[src/rtl/uart_pkg.sv]
// Shared FSM state encoding and parity-mode constants for the UART transmitter.
// No logic: types and constants only.
// No flow control of its own.
package uart_pkg;

  typedef enum logic [2:0] {
    IDLE,
    START,
    DATA,
    PARITY,
    STOP
  } tx_state_e;

  localparam int PARITY_NONE = 0;
  localparam int PARITY_EVEN = 1;
  localparam int PARITY_ODD  = 2;

endpackage

[src/rtl/sync_fifo.sv]
// Single-clock first-word-fall-through FIFO; head word visible on pop_data_out.
// Latency: a pushed word is visible at the head one cycle after the push edge.
// Backpressure: push ignored when full (even with a pop that cycle); pop ignored when empty.
module sync_fifo #(
  parameter int WIDTH = 8,
  parameter int DEPTH = 4
) (
  input  logic                     clk_in,
  input  logic                     rst_in,
  input  logic                     push_in,
  input  logic [WIDTH-1:0]         push_data_in,
  input  logic                     pop_in,
  output logic [WIDTH-1:0]         pop_data_out,
  output logic [$clog2(DEPTH):0]   count_out
);

  localparam int AW = $clog2(DEPTH);
  localparam logic [AW:0] FULL_CNT = (AW+1)'(DEPTH);

  logic [WIDTH-1:0] mem_q [DEPTH];
  logic [WIDTH-1:0] mem_d [DEPTH];
  logic [AW-1:0]    wr_ptr_q, wr_ptr_d;
  logic [AW-1:0]    rd_ptr_q, rd_ptr_d;
  logic [AW:0]      count_q, count_d;
  logic             do_push, do_pop;

  always_comb begin
    do_push  = push_in && (count_q != FULL_CNT);
    do_pop   = pop_in && (count_q != '0);
    mem_d    = mem_q;
    wr_ptr_d = wr_ptr_q;
    rd_ptr_d = rd_ptr_q;
    count_d  = count_q;
    // Pointers wrap naturally because DEPTH is a power of two.
    if (do_push) begin
      mem_d[wr_ptr_q] = push_data_in;
      wr_ptr_d        = wr_ptr_q + 1'b1;
    end
    if (do_pop) begin
      rd_ptr_d = rd_ptr_q + 1'b1;
    end
    case ({do_push, do_pop})
      2'b10:   count_d = count_q + 1'b1;
      2'b01:   count_d = count_q - 1'b1;
      default: count_d = count_q;
    endcase
  end

  always_ff @(posedge clk_in) begin
    if (rst_in) begin
      wr_ptr_q <= '0;
      rd_ptr_q <= '0;
      count_q  <= '0;
    end else begin
      wr_ptr_q <= wr_ptr_d;
      rd_ptr_q <= rd_ptr_d;
      count_q  <= count_d;
    end
  end

  // Storage needs no reset: count and pointers define what is valid.
  always_ff @(posedge clk_in) begin
    mem_q <= mem_d;
  end

  assign pop_data_out = mem_q[rd_ptr_q];
  assign count_out    = count_q;

endmodule

[src/rtl/uart_transmit_fifo.sv]
// Buffered UART transmitter (FIFO + serialiser); parity bit only with UART_TX_PARITY_EN defined.
// Latency: first start-bit cycle on tx_wire_out two edges after the accepting edge when idle.
// Backpressure: ready_out low while FIFO full; frames run back-to-back while words are queued.
module uart_transmit_fifo
  import uart_pkg::*;
#(
  parameter int INPUT_CLOCK_FREQ = 100_000_000,
  parameter int BAUD_RATE        = 9600,
  parameter int DATA_BITS        = 8,
  parameter int STOP_BITS        = 1,
  parameter int FIFO_DEPTH       = 4,
  parameter int PARITY_MODE      = 0
) (
  input  logic                          clk_in,
  input  logic                          rst_in,
  input  logic                          valid_in,
  input  logic [DATA_BITS-1:0]          data_in,
  output logic                          ready_out,
  output logic                          busy_out,
  output logic [$clog2(FIFO_DEPTH):0]   fifo_count_out,
  output logic                          tx_wire_out
);

  localparam int BAUD_BIT_PERIOD = INPUT_CLOCK_FREQ / BAUD_RATE;
  localparam int CW   = $clog2(BAUD_BIT_PERIOD);
  localparam int IW   = $clog2(DATA_BITS);
  localparam int CNTW = $clog2(FIFO_DEPTH) + 1;

  localparam logic [CW-1:0]   BAUD_LAST = CW'(BAUD_BIT_PERIOD - 1);
  localparam logic [IW-1:0]   DATA_LAST = IW'(DATA_BITS - 1);
  localparam logic [IW-1:0]   STOP_LAST = IW'(STOP_BITS - 1);
  localparam logic [CNTW-1:0] FULL_CNT  = CNTW'(FIFO_DEPTH);

`ifdef UART_TX_PARITY_EN
  localparam bit   HAS_PARITY = (PARITY_MODE != PARITY_NONE);
  localparam logic ODD_FLIP   = (PARITY_MODE == PARITY_ODD);
  logic parity_q, parity_d;
`else
  if (PARITY_MODE < PARITY_NONE || PARITY_MODE > PARITY_ODD) begin : g_bad_parity_mode
    $error("PARITY_MODE must be 0, 1 or 2");
  end
`endif

  tx_state_e          state_q, state_d;
  logic [CW-1:0]      baud_cnt_q, baud_cnt_d;
  logic [IW-1:0]      bit_idx_q, bit_idx_d;
  logic [DATA_BITS-1:0] shift_q, shift_d;
  logic               tx_q, tx_d;

  logic [DATA_BITS-1:0] fifo_dat;
  logic [CNTW-1:0]      fifo_cnt;
  logic                 fifo_push, fifo_pop;
  logic                 fifo_empty, bit_end, load;

  assign ready_out = (fifo_cnt < FULL_CNT);
  assign fifo_push = valid_in && ready_out;

  sync_fifo #(
    .WIDTH (DATA_BITS),
    .DEPTH (FIFO_DEPTH)
  ) u_sync_fifo (
    .clk_in       (clk_in),
    .rst_in       (rst_in),
    .push_in      (fifo_push),
    .push_data_in (data_in),
    .pop_in       (fifo_pop),
    .pop_data_out (fifo_dat),
    .count_out    (fifo_cnt)
  );

  always_comb begin
    fifo_empty = (fifo_cnt == '0);
    bit_end    = (baud_cnt_q == BAUD_LAST);
    state_d    = state_q;
    baud_cnt_d = bit_end ? '0 : baud_cnt_q + 1'b1;
    bit_idx_d  = bit_idx_q;
    shift_d    = shift_q;
    load       = 1'b0;
    fifo_pop   = 1'b0;
`ifdef UART_TX_PARITY_EN
    parity_d   = parity_q;
`endif

    case (state_q)
      IDLE: begin
        baud_cnt_d = '0;
        load       = !fifo_empty;
      end
      START: begin
        if (bit_end) begin
          state_d   = DATA;
          bit_idx_d = '0;
        end
      end
      DATA: begin
        if (bit_end) begin
          shift_d = shift_q >> 1;
          if (bit_idx_q == DATA_LAST) begin
            bit_idx_d = '0;
`ifdef UART_TX_PARITY_EN
            state_d   = HAS_PARITY ? PARITY : STOP;
`else
            state_d   = STOP;
`endif
          end else begin
            bit_idx_d = bit_idx_q + 1'b1;
          end
        end
      end
`ifdef UART_TX_PARITY_EN
      PARITY: begin
        if (bit_end) begin
          state_d = STOP;
        end
      end
`endif
      STOP: begin
        if (bit_end) begin
          if (bit_idx_q == STOP_LAST) begin
            state_d = IDLE;
            load    = !fifo_empty;
          end else begin
            bit_idx_d = bit_idx_q + 1'b1;
          end
        end
      end
      default: state_d = IDLE;
    endcase

    // Popping straight out of the last stop bit keeps frames gap-free.
    if (load) begin
      fifo_pop   = 1'b1;
      state_d    = START;
      shift_d    = fifo_dat;
      bit_idx_d  = '0;
      baud_cnt_d = '0;
`ifdef UART_TX_PARITY_EN
      parity_d   = (^fifo_dat) ^ ODD_FLIP;
`endif
    end

    // The line is re-registered from the current state, so it trails the FSM by one cycle.
    case (state_q)
      START:   tx_d = 1'b0;
      DATA:    tx_d = shift_q[0];
`ifdef UART_TX_PARITY_EN
      PARITY:  tx_d = parity_q;
`endif
      default: tx_d = 1'b1;
    endcase
  end

  always_ff @(posedge clk_in) begin
    if (rst_in) begin
      state_q    <= IDLE;
      baud_cnt_q <= '0;
      bit_idx_q  <= '0;
      shift_q    <= '0;
      tx_q       <= 1'b1;
    end else begin
      state_q    <= state_d;
      baud_cnt_q <= baud_cnt_d;
      bit_idx_q  <= bit_idx_d;
      shift_q    <= shift_d;
      tx_q       <= tx_d;
    end
  end

`ifdef UART_TX_PARITY_EN
  always_ff @(posedge clk_in) begin
    if (rst_in) begin
      parity_q <= 1'b0;
    end else begin
      parity_q <= parity_d;
    end
  end
`endif

  assign busy_out       = (state_q != IDLE) || !fifo_empty;
  assign fifo_count_out = fifo_cnt;
  assign tx_wire_out    = tx_q;

endmodule
[config.mk]
export PLATFORM = asap7
export DESIGN_NAME = uart_transmit_fifo
export DESIGN_NICKNAME = d
export VERILOG_FILES = /design/src/rtl/uart_pkg.sv /design/src/rtl/sync_fifo.sv /design/src/rtl/uart_transmit_fifo.sv
export SDC_FILE = /design/constraint.sdc
export NUM_CORES = 1
export LEC_CHECK = 0
export BUFFER_PORTS_ARGS = -buffer_cell BUFx2_ASAP7_75t_R
export CELL_PAD_IN_SITES_DETAIL_PLACEMENT = 0
export CELL_PAD_IN_SITES_GLOBAL_PLACEMENT = 1
export CORE_MARGIN = 2.5
export CORE_UTILIZATION = 50
export CORNER = BC
export CTS_BUF_LIST = BUFx4_ASAP7_75t_R BUFx8_ASAP7_75t_R
export DETAILED_ROUTE_END_ITERATION = 8
export GPL_ROUTABILITY_DRIVEN = 0
export PLACE_DENSITY_LB_ADDON = 0.1
export SETUP_SLACK_MARGIN = 20.0
export SYNTH_ARGS = -nofsm -noshare
export SYNTH_HDL_FRONTEND = slang
export SYNTH_SLANG_ARGS = --single-unit
[constraint.sdc]
# times in ps, capacitances in fF
create_clock -name clk_in -period 560 [get_ports clk_in]
set_input_delay 84 -clock clk_in [delete_from_list [all_inputs] [get_ports clk_in]]
set_output_delay 84 -clock clk_in [all_outputs]
set_load 2 [all_outputs]
[asap7_excerpts/config.mk]
# Some lines of asap7/config.mk
# A value set with ?= is a default, which the design's own settings replace.
export DONT_USE_CELLS          = *x1p*_ASAP7* *xp*_ASAP7*
export DONT_USE_CELLS          += SDF* ICG*
export MIN_ROUTING_LAYER       ?= M2
export MIN_CLK_ROUTING_LAYER   ?= M4
export MAX_ROUTING_LAYER       ?= M7
[asap7_excerpts/tech.lef]
# Some lines of asap7/lef/asap7_tech_1x_201209.lef
LAYER M1
  TYPE ROUTING ;
  DIRECTION VERTICAL ;
  PITCH 0.036 ;
  WIDTH 0.018 ;
END M1
LAYER M2
  TYPE ROUTING ;
  DIRECTION HORIZONTAL ;
  WIDTH 0.018 ;
  PITCH 0.045 0.036 ;
END M2
LAYER M3
  TYPE ROUTING ;
  DIRECTION VERTICAL ;
  PITCH 0.036 ;
  WIDTH 0.018 ;
END M3
LAYER M4
  TYPE ROUTING ;
  DIRECTION HORIZONTAL ;
  PITCH 0.048 ;
  WIDTH 0.024 ;
END M4
LAYER M5
  TYPE ROUTING ;
  DIRECTION VERTICAL ;
  PITCH 0.048 ;
  WIDTH 0.024 ;
END M5
LAYER M6
  TYPE ROUTING ;
  DIRECTION HORIZONTAL ;
  PITCH 0.064 ;
  WIDTH 0.032 ;
END M6
LAYER M7
  TYPE ROUTING ;
  DIRECTION VERTICAL ;
  PITCH 0.064 ;
  WIDTH 0.032 ;
  TYPE ROUTING ;
  DIRECTION VERTICAL ;
END M7
# Some lines of asap7/lef/asap7sc7p5t_28_R_1x_220121a.lef
SITE asap7sc7p5t
  CLASS CORE ;
  SIZE 0.054 BY 0.270 ;
END asap7sc7p5t
[asap7_excerpts/setRC.tcl]
# Some lines of asap7/setRC.tcl
# kohm/um and fF/um, for estimates until the routed wires are extracted.
set_layer_rc -layer M2 -resistance 4.62311E-02 -capacitance 1.84542E-01
set_layer_rc -layer M3 -resistance 3.63251E-02 -capacitance 1.53955E-01
set_layer_rc -layer M4 -resistance 2.03083E-02 -capacitance 1.89434E-01
set_layer_rc -layer M5 -resistance 1.93005E-02 -capacitance 1.71593E-01
set_layer_rc -layer M6 -resistance 1.18619E-02 -capacitance 1.76146E-01
set_layer_rc -layer M7 -resistance 1.25311E-02 -capacitance 1.47030E-01
set_wire_rc -signal -resistance 3.23151E-02 -capacitance 1.73323E-01
set_wire_rc -clock -resistance 5.13971E-02 -capacitance 1.44549E-01
[asap7_excerpts/cells.lib]
/* An excerpt, not the whole library; the values are those that the flow read. It holds, for a
   selection of cell families, the type with the most instances after synthesis of run 1. It also
   covers part of the worst setup path after layout of run 1. Some of that path's arcs have their
   delay table, with only the index points near the path's slews and loads. Units and nominal
   conditions, the same in each file, are given once. Everything else is left out. */
/* asap7/lib/NLDM/asap7sc7p5t_AO_RVT_FF_nldm_211120.lib.gz */
library (asap7sc7p5t_AO_RVT_FF_nldm_211120) {
  delay_model : table_lookup;
  capacitive_load_unit (1,ff);
  leakage_power_unit : "1pW";
  time_unit : "1ps";
  voltage_unit : "1V";
  nom_temperature : 0;
  nom_voltage : 0.77;
  operating_conditions (PVT_0P77V_0C) {
    process : 1;
    temperature : 0;
    voltage : 0.77;
  }
  cell (AO21x1_ASAP7_75t_R) {
    area : 0.08748;
    leakage_power () {
      value : 82.0151;
    }
    pin (Y) {
      direction : output;
      function : "(A1 * A2) + (B)";
    }
    pin (A1) {
      direction : input;
      capacitance : 0.620008;
    }
    pin (A2) {
      direction : input;
      capacitance : 0.634173;
    }
    pin (B) {
      direction : input;
      capacitance : 0.634463;
    }
  }
}
/* asap7/lib/NLDM/asap7sc7p5t_INVBUF_RVT_FF_nldm_220122.lib.gz */
library (asap7sc7p5t_INVBUF_RVT_FF_nldm_211120) {
  lu_table_template (delay_template_7x7_x1) {
    variable_1 : input_net_transition;
    variable_2 : total_output_net_capacitance;
  }
  cell (BUFx2_ASAP7_75t_R) {
    area : 0.0729;
    pin (Y) {
      direction : output;
      function : "A";
      timing () {
        related_pin : "A";
        timing_sense : positive_unate;
        timing_type : combinational;
        cell_rise (delay_template_7x7_x1) {
          index_1 ("5, 10");
          index_2 ("1.44, 2.88, 5.76");
          values ( \
            "12.833, 15.1458, 19.2469", \
            "14.375, 16.6819, 20.7855" \
          );
        }
      }
    }
    pin (A) {
      direction : input;
      capacitance : 0.577042;
    }
  }
  cell (INVx1_ASAP7_75t_R) {
    area : 0.04374;
    leakage_power () {
      value : 32.6162;
    }
    pin (Y) {
      direction : output;
      function : "!A";
      timing () {
        related_pin : "A";
        timing_sense : negative_unate;
        timing_type : combinational;
        cell_rise (delay_template_7x7_x1) {
          index_1 ("10, 20");
          index_2 ("0.72, 1.44, 2.88");
          values ( \
            "6.61307, 8.77241, 12.5882", \
            "8.68634, 11.5546, 16.0743" \
          );
        }
      }
    }
    pin (A) {
      direction : input;
      capacitance : 0.683716;
    }
  }
}
/* asap7/lib/NLDM/asap7sc7p5t_SIMPLE_RVT_FF_nldm_211120.lib.gz */
library (asap7sc7p5t_SIMPLE_RVT_FF_nldm_250407) {
  lu_table_template (delay_template_7x7) {
    variable_1 : input_net_transition;
    variable_2 : total_output_net_capacitance;
  }
  cell (NAND2x1_ASAP7_75t_R) {
    area : 0.08748;
    cell_leakage_power : 73.0228;
    leakage_power () {
      value : 73.0228;
    }
    pin (Y) {
      direction : output;
      function : "(!A) + (!B)";
      timing () {
        related_pin : "B";
        timing_sense : negative_unate;
        timing_type : combinational;
        cell_rise (delay_template_7x7) {
          index_1 ("20, 40, 80, 160");
          index_2 ("2.88, 5.76, 11.52");
          values ( \
            "17.2648, 25.0184, 40.2995", \
            "22.7989, 31.8865, 47.2529", \
            "30.6842, 42.7136, 61.0688", \
            "42.1948, 58.0262, 82.2779" \
          );
        }
      }
    }
    pin (A) {
      direction : input;
      capacitance : 1.07898;
    }
    pin (B) {
      direction : input;
      capacitance : 1.08055;
    }
  }
  cell (NOR2x1_ASAP7_75t_R) {
    area : 0.08748;
    cell_leakage_power : 45.8729;
    leakage_power () {
      value : 45.8729;
    }
    pin (Y) {
      direction : output;
      function : "(!A * !B)";
    }
    pin (A) {
      direction : input;
      capacitance : 1.08944;
    }
    pin (B) {
      direction : input;
      capacitance : 1.10419;
    }
  }
  cell (NOR3x1_ASAP7_75t_R) {
    area : 0.16038;
    pin (Y) {
      direction : output;
      function : "(!A * !B * !C)";
      timing () {
        related_pin : "B";
        timing_sense : negative_unate;
        timing_type : combinational;
        cell_fall (delay_template_7x7) {
          index_1 ("20, 40, 80");
          index_2 ("0.72, 1.44");
          values ( \
            "12.4117, 14.5672", \
            "15.9457, 18.6904", \
            "20.7883, 24.4235" \
          );
        }
      }
    }
    pin (A) {
      direction : input;
      capacitance : 1.43523;
    }
    pin (B) {
      direction : input;
      capacitance : 1.39649;
    }
    pin (C) {
      direction : input;
      capacitance : 1.3572;
    }
  }
}
/* asap7/lib/NLDM/asap7sc7p5t_SEQ_RVT_FF_nldm_220123.lib */
library (asap7sc7p5t_SEQ_RVT_FF_nldm_220123) {
  lu_table_template (delay_template_7x7) {
    variable_1 : input_net_transition;
    variable_2 : total_output_net_capacitance;
  }
  cell (DFFHQNx1_ASAP7_75t_R) {
    area : 0.2916;
    leakage_power () {
      value : 150.698;
    }
    pin (QN) {
      direction : output;
      function : "IQN";
      timing () {
        related_pin : "CLK";
        timing_sense : non_unate;
        timing_type : rising_edge;
        cell_fall (delay_template_7x7) {
          index_1 ("10, 20");
          index_2 ("5.76, 11.52");
          values ( \
            "51.954, 66.7169", \
            "54.6668, 69.46" \
          );
        }
      }
    }
    pin (CLK) {
      direction : input;
      capacitance : 0.52201;
    }
    pin (D) {
      direction : input;
      capacitance : 0.62135;
    }
    ff (IQN,IQNN) {
      clocked_on : "CLK";
      next_state : "!D";
    }
  }
}
### The excerpt's cells in the synthesized netlist of run 1

Cells by type:

| cell type | count | area of all instances (µm²) |
|---|---|---|
| DFFHQNx1 | 68 | 19.829 |
| AO21x1 | 41 | 3.587 |
| NOR2x1 | 41 | 3.587 |
| INVx1 | 32 | 1.400 |
| NAND2x1 | 27 | 2.362 |
| BUFx2 | 17 | 1.239 |
| NOR3x1 | 3 | 0.481 |
| other types (22) | 133 | 14.099 |
| total | 362 | 46.583 |

### Cell delays on the worst setup path of the routed design of run 1

With extracted wires. A load is pins plus wire; the timer also models wire resistance, so a delay can differ from the table's value at that load.

| launch | value |
|---|---|
| path type | reg2out |
| launch clock arrival | 46.4 ps |

Arc by arc:

| cell type | pins | edges | wire delay to the input (ps) | slew at the input (ps) | load (fF) | arc delay (ps) |
|---|---|---|---|---|---|---|
| DFFHQNx1 | CLK->QN | rise->fall | 0.0 | 17.9 | 8.09 | 59.4 |
| NAND2x1 | B->Y | fall->rise | 1.4 | 52.0 | 3.35 | 26.7 |
| NOR3x1 | B->Y | rise->fall | 0.2 | 32.5 | 0.80 | 14.9 |
| INVx1 | A->Y | fall->rise | 0.1 | 16.8 | 0.71 | 8.0 |
| BUFx2 | A->Y | rise->rise | 0.1 | 9.1 | 2.20 | 15.2 |

| end of the path | value |
|---|---|
| arrival | 172.6 ps |
| data required time | 476.0 ps |
| slack | 303.4 ps |

==> results of run 1 <==
sequential cells by signal, summed over array words and instances, names as in the netlist:
signal / flops
bit_idx_q: 3
u_sync_fifo.wr_ptr_q: 2
baud_cnt_q: 14
u_sync_fifo.rd_ptr_q: 2
tx_wire_out: 1
shift_q: 8
u_sync_fifo.mem_q: 32
state_q: 3
u_sync_fifo.count_out: 3
synth_stat cells:
cell type,number
NAND2x1,27
AOI21x1,4
OR2x2,10
INVx1,32
OA22x2,1
OR4x2,2
OA211x2,22
OR2x4,1
AND2x2,20
OR3x1,9
NOR3x1,3
OR3x2,2
AND3x2,1
NOR2x1,41
OR4x1,1
OA21x2,10
DFFHQNx1,68
OAI21x1,12
XOR2x2,5
AND3x1,18
AO33x2,1
BUFx2,17
OR3x4,2
AOI211x1,1
OR5x1,1
XNOR2x2,3
AO21x1,41
NAND3x1,1
AND4x1,6
path summary, 6_finish.rpt:
path / from / end / cells past startpoint / slack (ps)
worst max-delay path: state_q[2] / busy_out / 4 / 303
worst min-delay path: shift_q[0] / tx_wire_out / 2 / 44
worst max register to register: baud_cnt_q[0] / baud_cnt_q[13] / 6 / 320
worst min register to register: shift_q[0] / tx_wire_out / 2 / 44
per-layer routing:
layer	up-vias	share of wire (%)
M1	1236	-
M2	1587	47
M3	102	45
M4	19	6.0
M5	0	2.2
M6	0	0
M7	-	0
power breakdown:
group	leakage (nW)	internal, mW	switching, mW
logic	18.8	0.152	0.112
registers	10.8	0.290	0.0569
clock network	1.30	0.0598	0.0721
critical path: cells and delay by family, from the launching register on:
| family | cells | cell delay (ps) |
|---|---|---|
| buffers and inverters | 2 | 23 |
| and+or+nand+nor | 2 | 42 |
| DFF | 1 | 59 |
cells by family (layout without fill, tap and decap cells):
logic type	Yosys count	count (layout)
compound gates	92	92
xor+xnor	8	8
buf+inv	49	64
flops	68	68
simple gates	145	145
layout make-up:
class / instances / area [µm²] / share of cell area [%]
Clock inverter: 5 / 0.423 / 0.842
Inverter: 32 / 1.40 / 2.79
Clock buffer: 11 / 1.27 / 2.52
Timing Repair Buffer: 16 / 1.17 / 2.32
Sequential cell: 68 / 19.8 / 39.5
Tap cell: 70 / 2.04 / 4.06
Multi-Input combinational cell: 245 / 24.1 / 48.0
stage by stage:
stage	instance area, µm²	total power, mW	worst slack [ps]	hold WS [ps]	util, %
2_1_floorplan	46.6	0.592	326	42.8	-
3_3_place_gp	48.6	0.617	321	45.1	53.5
3_5_place_dp	48.6	0.619	317	45.0	53.5
4_1_cts	50.2	0.747	303	45.1	55.3
5_1_grt	50.2	0.769	296	46.0	55.3
6_report	50.2	0.743	303	44.4	55.3
==> flow_metrics.tcl, run 1 <==
set metrics [dict create \
    status "finished clean" \
    fp.dieH_um 14.7 \
    grt_pass1_wl_um 1280 \
    synth_xor_area_share_pct 2.75 \
    syn_nets 373 \
    drv_cap 0 \
    synth_seq_cells 68 \
    cts_made_buffers 9 \
    slew_violations 0 \
    synth_area_leaders "DFFHQNx1 43%, AO21x1 7.7%, NOR2x1 7.7%" \
    yosysTopAreaCell "DFFHQNx1" \
    grt-busiest-layer "M2" \
    path_cells "NAND2x1 -> NOR3x1 -> INVx1 -> BUFx2" \
    grt_pass1_vias 2755 \
    drt_iter0_drc 52 \
    post-place-cells 431 \
    drc 0 \
    syn_to_final_growth_pct 7.86 \
    period_share_pct 45.8 \
    post-cts-setup-buffer-count 0 \
    ir_drop_uv 3310 \
    place.detailed.hpwl_um 520 \
    overflow 0 \
    fin_skew_ps 3.34 \
    synthSimpleGateAreaFrac_pct 28.6 \
    diodes 0 \
    synth_comb_area_leader "simple AND/OR/NAND/NOR gates" \
    drive_above_1_share_pct 29.7 \
    ys_warn_count 1 \
    critPathMaxStageDelay_ps 59 \
    wl_m2_um 358 \
    cp-start-kind "flop" \
    final_common_cell "DFFHQNx1" \
    cts_tree "done" \
    use_m3_pct 8.26 \
    arrival_ps 173 \
    initial_core_util_pct 51.3 \
    clockBufferDepth 2 \
    finalHoldViolCount 0 \
    clk_pin_slew_worst_paths_ps 18 \
    core_area_um2 90.8 \
    row_count 35 \
    fin_cells 447 \
    critPathSlowestCell "DFFHQNx1" \
    synth.distinct_cells 29 \
    io_pins 17 \
    finalCriticalPeriod_ps 257 \
    fmax_ghz 3.90 \
    finalSetupViolCount 0 \
    synthAdderAreaFrac_pct 0 \
    cp.required_ps 476 \
    avgSynthCellArea_um2 0.129 \
    finalSetupTns_ps 0 \
    grt_use_m2_pct 10.8 \
    wl_m4_um 46 \
    leakage_nw 30.8 \
    p_per_area_nw_per_um2 14800 \
    relSlewSlack_pct 38.9 \
    die_area_um2 215 \
    final_cell_mix "68 x DFFHQNx1, 41 x NOR2x1, 41 x AO21x1" \
    via_per_inst 6.59 \
    critPathKind "flop to primary output" \
    ctsResizeCount 0 \
    grt_usage_pct 4.54 \
    netlist_area_um2 46.6 \
    numClockSinks 68 \
    critPathMaxFanout 8 \
    vias 2944 \
    ant_nets 0 \
    fp.dieW_um 14.7 \
    clk_latency_ps 47 \
    fin_nets 383 \
    end_kind "primary output" \
    drtPass1Iterations 4 \
    root_buffer "BUFx4" \
    postRouteWirelength_um 766 \
    fillCellCount 510 \
    h-tree-depth 3 \
    globalRoutem4Util_pct 1.94 \
    postSynthCellCount 362 \
    wl_m3_um 344 \
    post_drt_wl_per_cell_um 1.71 \
    worst_pin_slew_ps 196 \
    synth_compound_area_share_pct 20.4 \
    port_buffers 16 \
    rsz0062_at_grt "false" \
    cts_hold_buf 0 \
    grt_max_degree 33 \
    hp-class "flop to flop" \
    ys_seq_area_share_pct 42.6 \
    netlist.area_leader.share_pct 42.6 \
]
Note: power is estimated with default switching activity, not from simulation.
==> run 2, diff against run 1 <==
--- a/config.mk
+++ b/config.mk
@@ -9,7 +9,7 @@
 export CELL_PAD_IN_SITES_DETAIL_PLACEMENT = 0
 export CELL_PAD_IN_SITES_GLOBAL_PLACEMENT = 1
 export CORE_MARGIN = 2.5
-export CORE_UTILIZATION = 50
+export CORE_UTILIZATION = 45
 export CORNER = BC
 export CTS_BUF_LIST = BUFx4_ASAP7_75t_R BUFx8_ASAP7_75t_R
 export DETAILED_ROUTE_END_ITERATION = 8
==> constraint.sdc (replaced) <==
# times in ps, capacitances in fF
create_clock -name clk_in -period 220 [get_ports clk_in]
set_input_delay 33 -clock clk_in [delete_from_list [all_inputs] [get_ports clk_in]]
set_output_delay 33 -clock clk_in [all_outputs]
set_load 2 [all_outputs]
==> flow_metrics.tcl, run 2 (synthesis gave the netlist of run 1 again) <==
set metrics [dict create \
    fin_nets 417 \
    numClockSinks 68 \
    die_area_um2 230 \
    worst_pin_slew_ps 81.0 \
    grt_pass1_vias 2819 \
    largest_register_ffs 32 \
    end_kind "flop" \
    p_per_area_nw_per_um2 36400 \
    clockBufferDepth 2 \
    rsz0062_at_grt "true" \
    post-place-cells 455 \
    period_share_pct 93.0 \
    cp-start-kind "flop" \
    finalCriticalPeriod_ps 205 \
    fmax_ghz 4.89 \
    path_cells "OR5x1 -> OR4x2 -> OR3x2 -> OR3x2 -> OAI21x1 -> AND3x2" \
    cts_made_buffers 9 \
    globalRoutem4Util_pct 1.42 \
    hp-class "input pin to flop" \
    top_regs "u_sync_fifo.mem_q x32, baud_cnt_q x14, shift_q x8" \
    root_buffer "BUFx4" \
    post_drt_wl_per_cell_um 1.65 \
    fin_util_pct 54.6 \
    fillCellCount 542 \
    diodes 0 \
    drive_above_1_share_pct 37.0 \
    regMostFlops "u_sync_fifo.mem_q" \
    slew_violations 0 \
    port_buffers 16 \
    drc 0 \
    finalHoldViolCount 0 \
    seq_area_um2 19.9 \
    grt-busiest-layer "M2" \
    drtPass1Iterations 3 \
    status "finished clean" \
    place.detailed.hpwl_um 543 \
    use_m3_pct 7.83 \
    finalSetupViolCount 0 \
    h-tree-depth 3 \
    vias 3047 \
    io_pins 17 \
    critPathSlowestCell "DFFHQNx1" \
    fp.dieH_um 15.2 \
    critPathMaxStageDelay_ps 42 \
    clk_latency_ps 47 \
    fin_cells 483 \
    final_cell_mix "65 x DFFHQNx1, 41 x NOR2x1, 41 x AO21x1" \
    place_area_um2 50.7 \
    multi_input_area_um2 24.4 \
    leakage_nw 35.7 \
    cts_tree "done" \
    grt_pass1_wl_um 1280 \
    arrival_ps 243 \
    postRouteWirelength_um 795 \
    cp_top_family "simple AND/OR/NAND/NOR gates" \
    overflow 0 \
    finalSetupTns_ps 0 \
    ir_drop_uv 10500 \
    clk_pin_slew_worst_paths_ps 18 \
    row_count 36 \
    critPathMaxFanout 4 \
    cp_num_buf_inv 0 \
    ant_nets 0 \
    via_per_inst 6.31 \
    initial_core_util_pct 47.5 \
    grt_usage_pct 4.30 \
    fin_area_um2 53.6 \
    critPathKind "flop to flop" \
    drv_cap 0 \
    grt_use_m2_pct 9.92 \
    syn_to_final_growth_pct 15.1 \
    grt_max_degree 18 \
    cpMostUsedCell "OR3x2" \
    cp.required_ps 258 \
    fin_skew_ps 3.30 \
    drt_iter0_drc 75 \
    final_common_cell "DFFHQNx1" \
    relSlewSlack_pct 74.7 \
    fp.dieW_um 15.2 \
    core_area_um2 98.2 \
]
## run 2: cell types whose count changed in the layout (fill, tap and decap cells not counted), moves of 3 or more
cell,before,now
DFFHQNx2,0,3
BUFx6f,0,3
DFFHQNx1,68,65
BUFx3,0,27
BUFx2,16,20
## run 2: metal layers
layer  wire length, µm  vias to the layer above
M5                  25                        0
M7                   0                        -
M6                   0                        0
M3                 363                       85
M2                 363                     1635
M1                   -                     1304
M4                  42                       23
## run 2: cell type report
| type | instances | area share, % |
|---|---|---|
| multi-input cells | 245 | 45.4 |
| flip-flops and latches | 68 | 37.0 |
| repair buffers | 50 | 7.94 |
| well taps | 72 | 3.91 |
| inverters | 32 | 2.61 |
| clock buffers | 12 | 2.56 |
| clock inverters | 4 | 0.516 |
## run 2: final timing paths
| path | from | to | slack, ps | cells past startpoint |
|---|---|---|---|---|
| hold / removal | data_in[2] | u_sync_fifo.mem_q[10] | 3 | 2 |
| hold reg to reg | shift_q[0] | tx_wire_out | 45 | 2 |
| setup / recovery | baud_cnt_q[3] | baud_cnt_q[13] | 15 | 6 |
| setup reg to reg | baud_cnt_q[3] | baud_cnt_q[13] | 15 | 6 |
## run 2: worst register-to-register path: cells and delay by family, from the launching register on
kind,cells,stage delay (ps)
and+or+nand+nor,5,144
DFF,1,42
AOI/OAI and AO/OA,1,10
## run 2: power by group
part | internal, mW | switching [mW] | leakage [nW]
combinational | 0.441 | 0.332 | 23.6
clock | 0.157 | 0.170 | 1.24
sequential | 0.741 | 0.113 | 10.9
## run 2: what timing repair did
action                                  CTS  global route
pin swaps                                 4             5
hold buffers                              1             3
endpoints found under the hold margin     2             8
resized for setup                         2             4
endpoints found under the setup margin   21            22
setup buffers                             3             5
## run 2: stage by stage
| stage | worst slack, ps | hold slack, ps | power [mW] |
|---|---|---|---|
| after floorplan | -13.2 | 27.7 | 1.53 |
| after global placement | 6.68 | 45.3 | 1.61 |
| after detailed placement | 4.43 | 45.1 | 1.61 |
| after CTS | 14.7 | 0.827 | 1.94 |
| after global routing | 13.3 | 0.0440 | 2.02 |
| final | 15.4 | 3.13 | 1.95 |
==> run 3, diff against run 2 <==
--- a/config.mk
+++ b/config.mk
@@ -9,7 +9,7 @@
 export CELL_PAD_IN_SITES_DETAIL_PLACEMENT = 0
 export CELL_PAD_IN_SITES_GLOBAL_PLACEMENT = 1
 export CORE_MARGIN = 2.5
-export CORE_UTILIZATION = 45
+export CORE_UTILIZATION = 40
 export CORNER = BC
 export CTS_BUF_LIST = BUFx4_ASAP7_75t_R BUFx8_ASAP7_75t_R
 export DETAILED_ROUTE_END_ITERATION = 8
==> flow_metrics.tcl, run 3 (synthesis gave the netlist of run 1 again) <==
set metrics [dict create \
    fin_skew_ps 2.74 \
    syn_to_final_growth_pct 15.8 \
    cts_tree "done" \
    initial_core_util_pct 41.2 \
    p_comb_share_pct 38.9 \
    period_share_pct 92.4 \
    min_path_cells 2 \
    critPathMaxFanout 4 \
    final_common_cell "DFFHQNx1" \
    drive_above_1_share_pct 37.5 \
    grt_pass1_vias 2783 \
    fin_cells 491 \
    fmax_ghz 4.92 \
    core_area_um2 113 \
    place.detailed.hpwl_um 543 \
    min_to "u_sync_fifo.mem_q[22]" \
    ant_nets 0 \
    clk_latency_ps 46 \
    post-place-cells 460 \
    fp.dieW_um 15.8 \
    hold_start "data_in[6]" \
    status "finished clean" \
    row_count 39 \
    leakage_nw 35.9 \
    postRouteWirelength_um 787 \
    clockBufferDepth 2 \
    grt_usage_pct 3.99 \
    critPathKind "flop to flop" \
    overflow 0 \
    numClockSinks 68 \
    end_kind "flop" \
    r2r_cells 6 \
    finalCriticalPeriod_ps 203 \
    arrival_ps 242 \
    diodes 0 \
    via_per_inst 6.06 \
    h-tree-depth 3 \
    fp.dieH_um 15.8 \
    whs_ps 2.56 \
    fin_ws_ps 16.8 \
    drc 0 \
    drv_cap 0 \
    cp-start-kind "flop" \
    switching_share_pct 31.6 \
    internal_power_mw 1.33 \
    worst_pin_slew_ps 76.3 \
    hp-class "input pin to flop" \
    top_regs "u_sync_fifo.mem_q x32, baud_cnt_q x14, shift_q x8" \
    vias 2977 \
    grt_max_degree 29 \
    slew_violations 0 \
    relSlewSlack_pct 76.2 \
    clk_pin_slew_worst_paths_ps 16 \
    finalHoldViolCount 0 \
    fin_nets 419 \
    die_area_um2 249 \
    ff2ff_setup_slack_ps 17 \
    post_drt_wl_per_cell_um 1.60 \
    p_seq_share_pct 44.1 \
    final_cell_mix "65 x DFFHQNx1, 41 x NOR2x1, 41 x AO21x1" \
    place_ws_ps 4.99 \
    cp.required_ps 259 \
    finalSetupViolCount 0 \
    rsz0062_at_grt "true" \
    finalSetupTns_ps 0 \
    root_buffer "BUFx4" \
    regMostFlops "u_sync_fifo.mem_q" \
    power_frac_clock_pct 17.0 \
    rr_startpoint "baud_cnt_q[3]" \
    cts_made_buffers 9 \
    largest_register_ffs 32 \
    p_per_area_nw_per_um2 35900 \
    grt_pass1_wl_um 1290 \
    fillCellCount 628 \
    io_pins 17 \
    port_buffers 16 \
    ir_drop_uv 11200 \
    drtPass1Iterations 2 \
    switchingPower_mw 0.612 \
    reg2reg_to "baud_cnt_q[13]" \
    drt_iter0_drc 56 \
]
==> run 3: changes by cell type in the layout (fill, tap and decap cells not counted) <==
cell / previous run / this run
BUFx2: 20 / 23
BUFx6f: 3 / 2
NAND2x1: 25 / 24
NAND2x2: 2 / 3
==> run 3: how the worst max path moves through the flow <==
stage / from / depth (start not counted) / endpoint / slack [ps]
2_1_floorplan: baud_cnt_q[0] / 6 / baud_cnt_q[13] / -13
3_3_place_gp: baud_cnt_q[3] / 6 / baud_cnt_q[13] / 6
3_5_place_dp: baud_cnt_q[3] / 6 / baud_cnt_q[13] / 5
4_1_cts: baud_cnt_q[0] / 7 / u_sync_fifo.count_out[1] / 17
5_1_grt: baud_cnt_q[0] / 7 / u_sync_fifo.count_out[1] / 13
6_report: baud_cnt_q[3] / 6 / baud_cnt_q[13] / 17
==> run 3: metrics by stage <==
stage               utilization, %  cell area (µm²)  total power [mW]
global route                  47.7             53.9              2.01
detailed placement            44.9             50.8              1.61
CTS                           46.9             53.1              1.94
global placement              44.9             50.8              1.60
floorplan                        -             46.9              1.53
finish                        47.7             53.9              1.94
==> run 3: critical path, stage by stage, from the launching register on <==
cell and delay [ps]:
DFFHQNx1 41, OR5x1 37, OR4x2 32, OR3x2 26, OR3x2 29, OAI21x1 10
AND3x2 20
==> run 3: power groups by stage <==
stage / Sequential (mW) / Clock [mW] / Combinational (mW)
floorplan: 0.870 / 0 / 0.658
finish: 0.855 / 0.329 / 0.754
detailed placement: 0.873 / 0 / 0.732
CTS: 0.856 / 0.335 / 0.745
global route: 0.864 / 0.351 / 0.798
global placement: 0.874 / 0 / 0.729
==> run 3: layout make-up <==
| type | instances | area, µm² | share of cell area (%) |
|---|---|---|---|
| timing repair buffer | 52 | 4.33 | 8.03 |
| inverter | 32 | 1.40 | 2.59 |
| multi-input combinational | 245 | 24.4 | 45.3 |
| sequential | 68 | 19.9 | 36.8 |
| tap | 78 | 2.27 | 4.22 |
| clock buffer | 12 | 1.37 | 2.54 |
| clock inverter | 4 | 0.277 | 0.514 |
==> run 3: what timing repair did <==
item | 4_1_cts | 5_1_grt
hold buffers | 1 | 6
setup endpoints to repair | 21 | 26
setup buffers | 4 | 4
pin swaps | 1 | 3
hold endpoints to repair | 2 | 19
resized for setup | 3 | 3
==> run 3: layer usage <==
layer  routed length (µm)  global-route usage (%)  part of all wire [%]
M5                     26                    1.69                   3.3
M7                      0                       0                     0
M3                    364                    7.19                    46
M2                    359                    8.99                    46
M6                      0                       0                     0
M4                     36                    1.71                   4.6
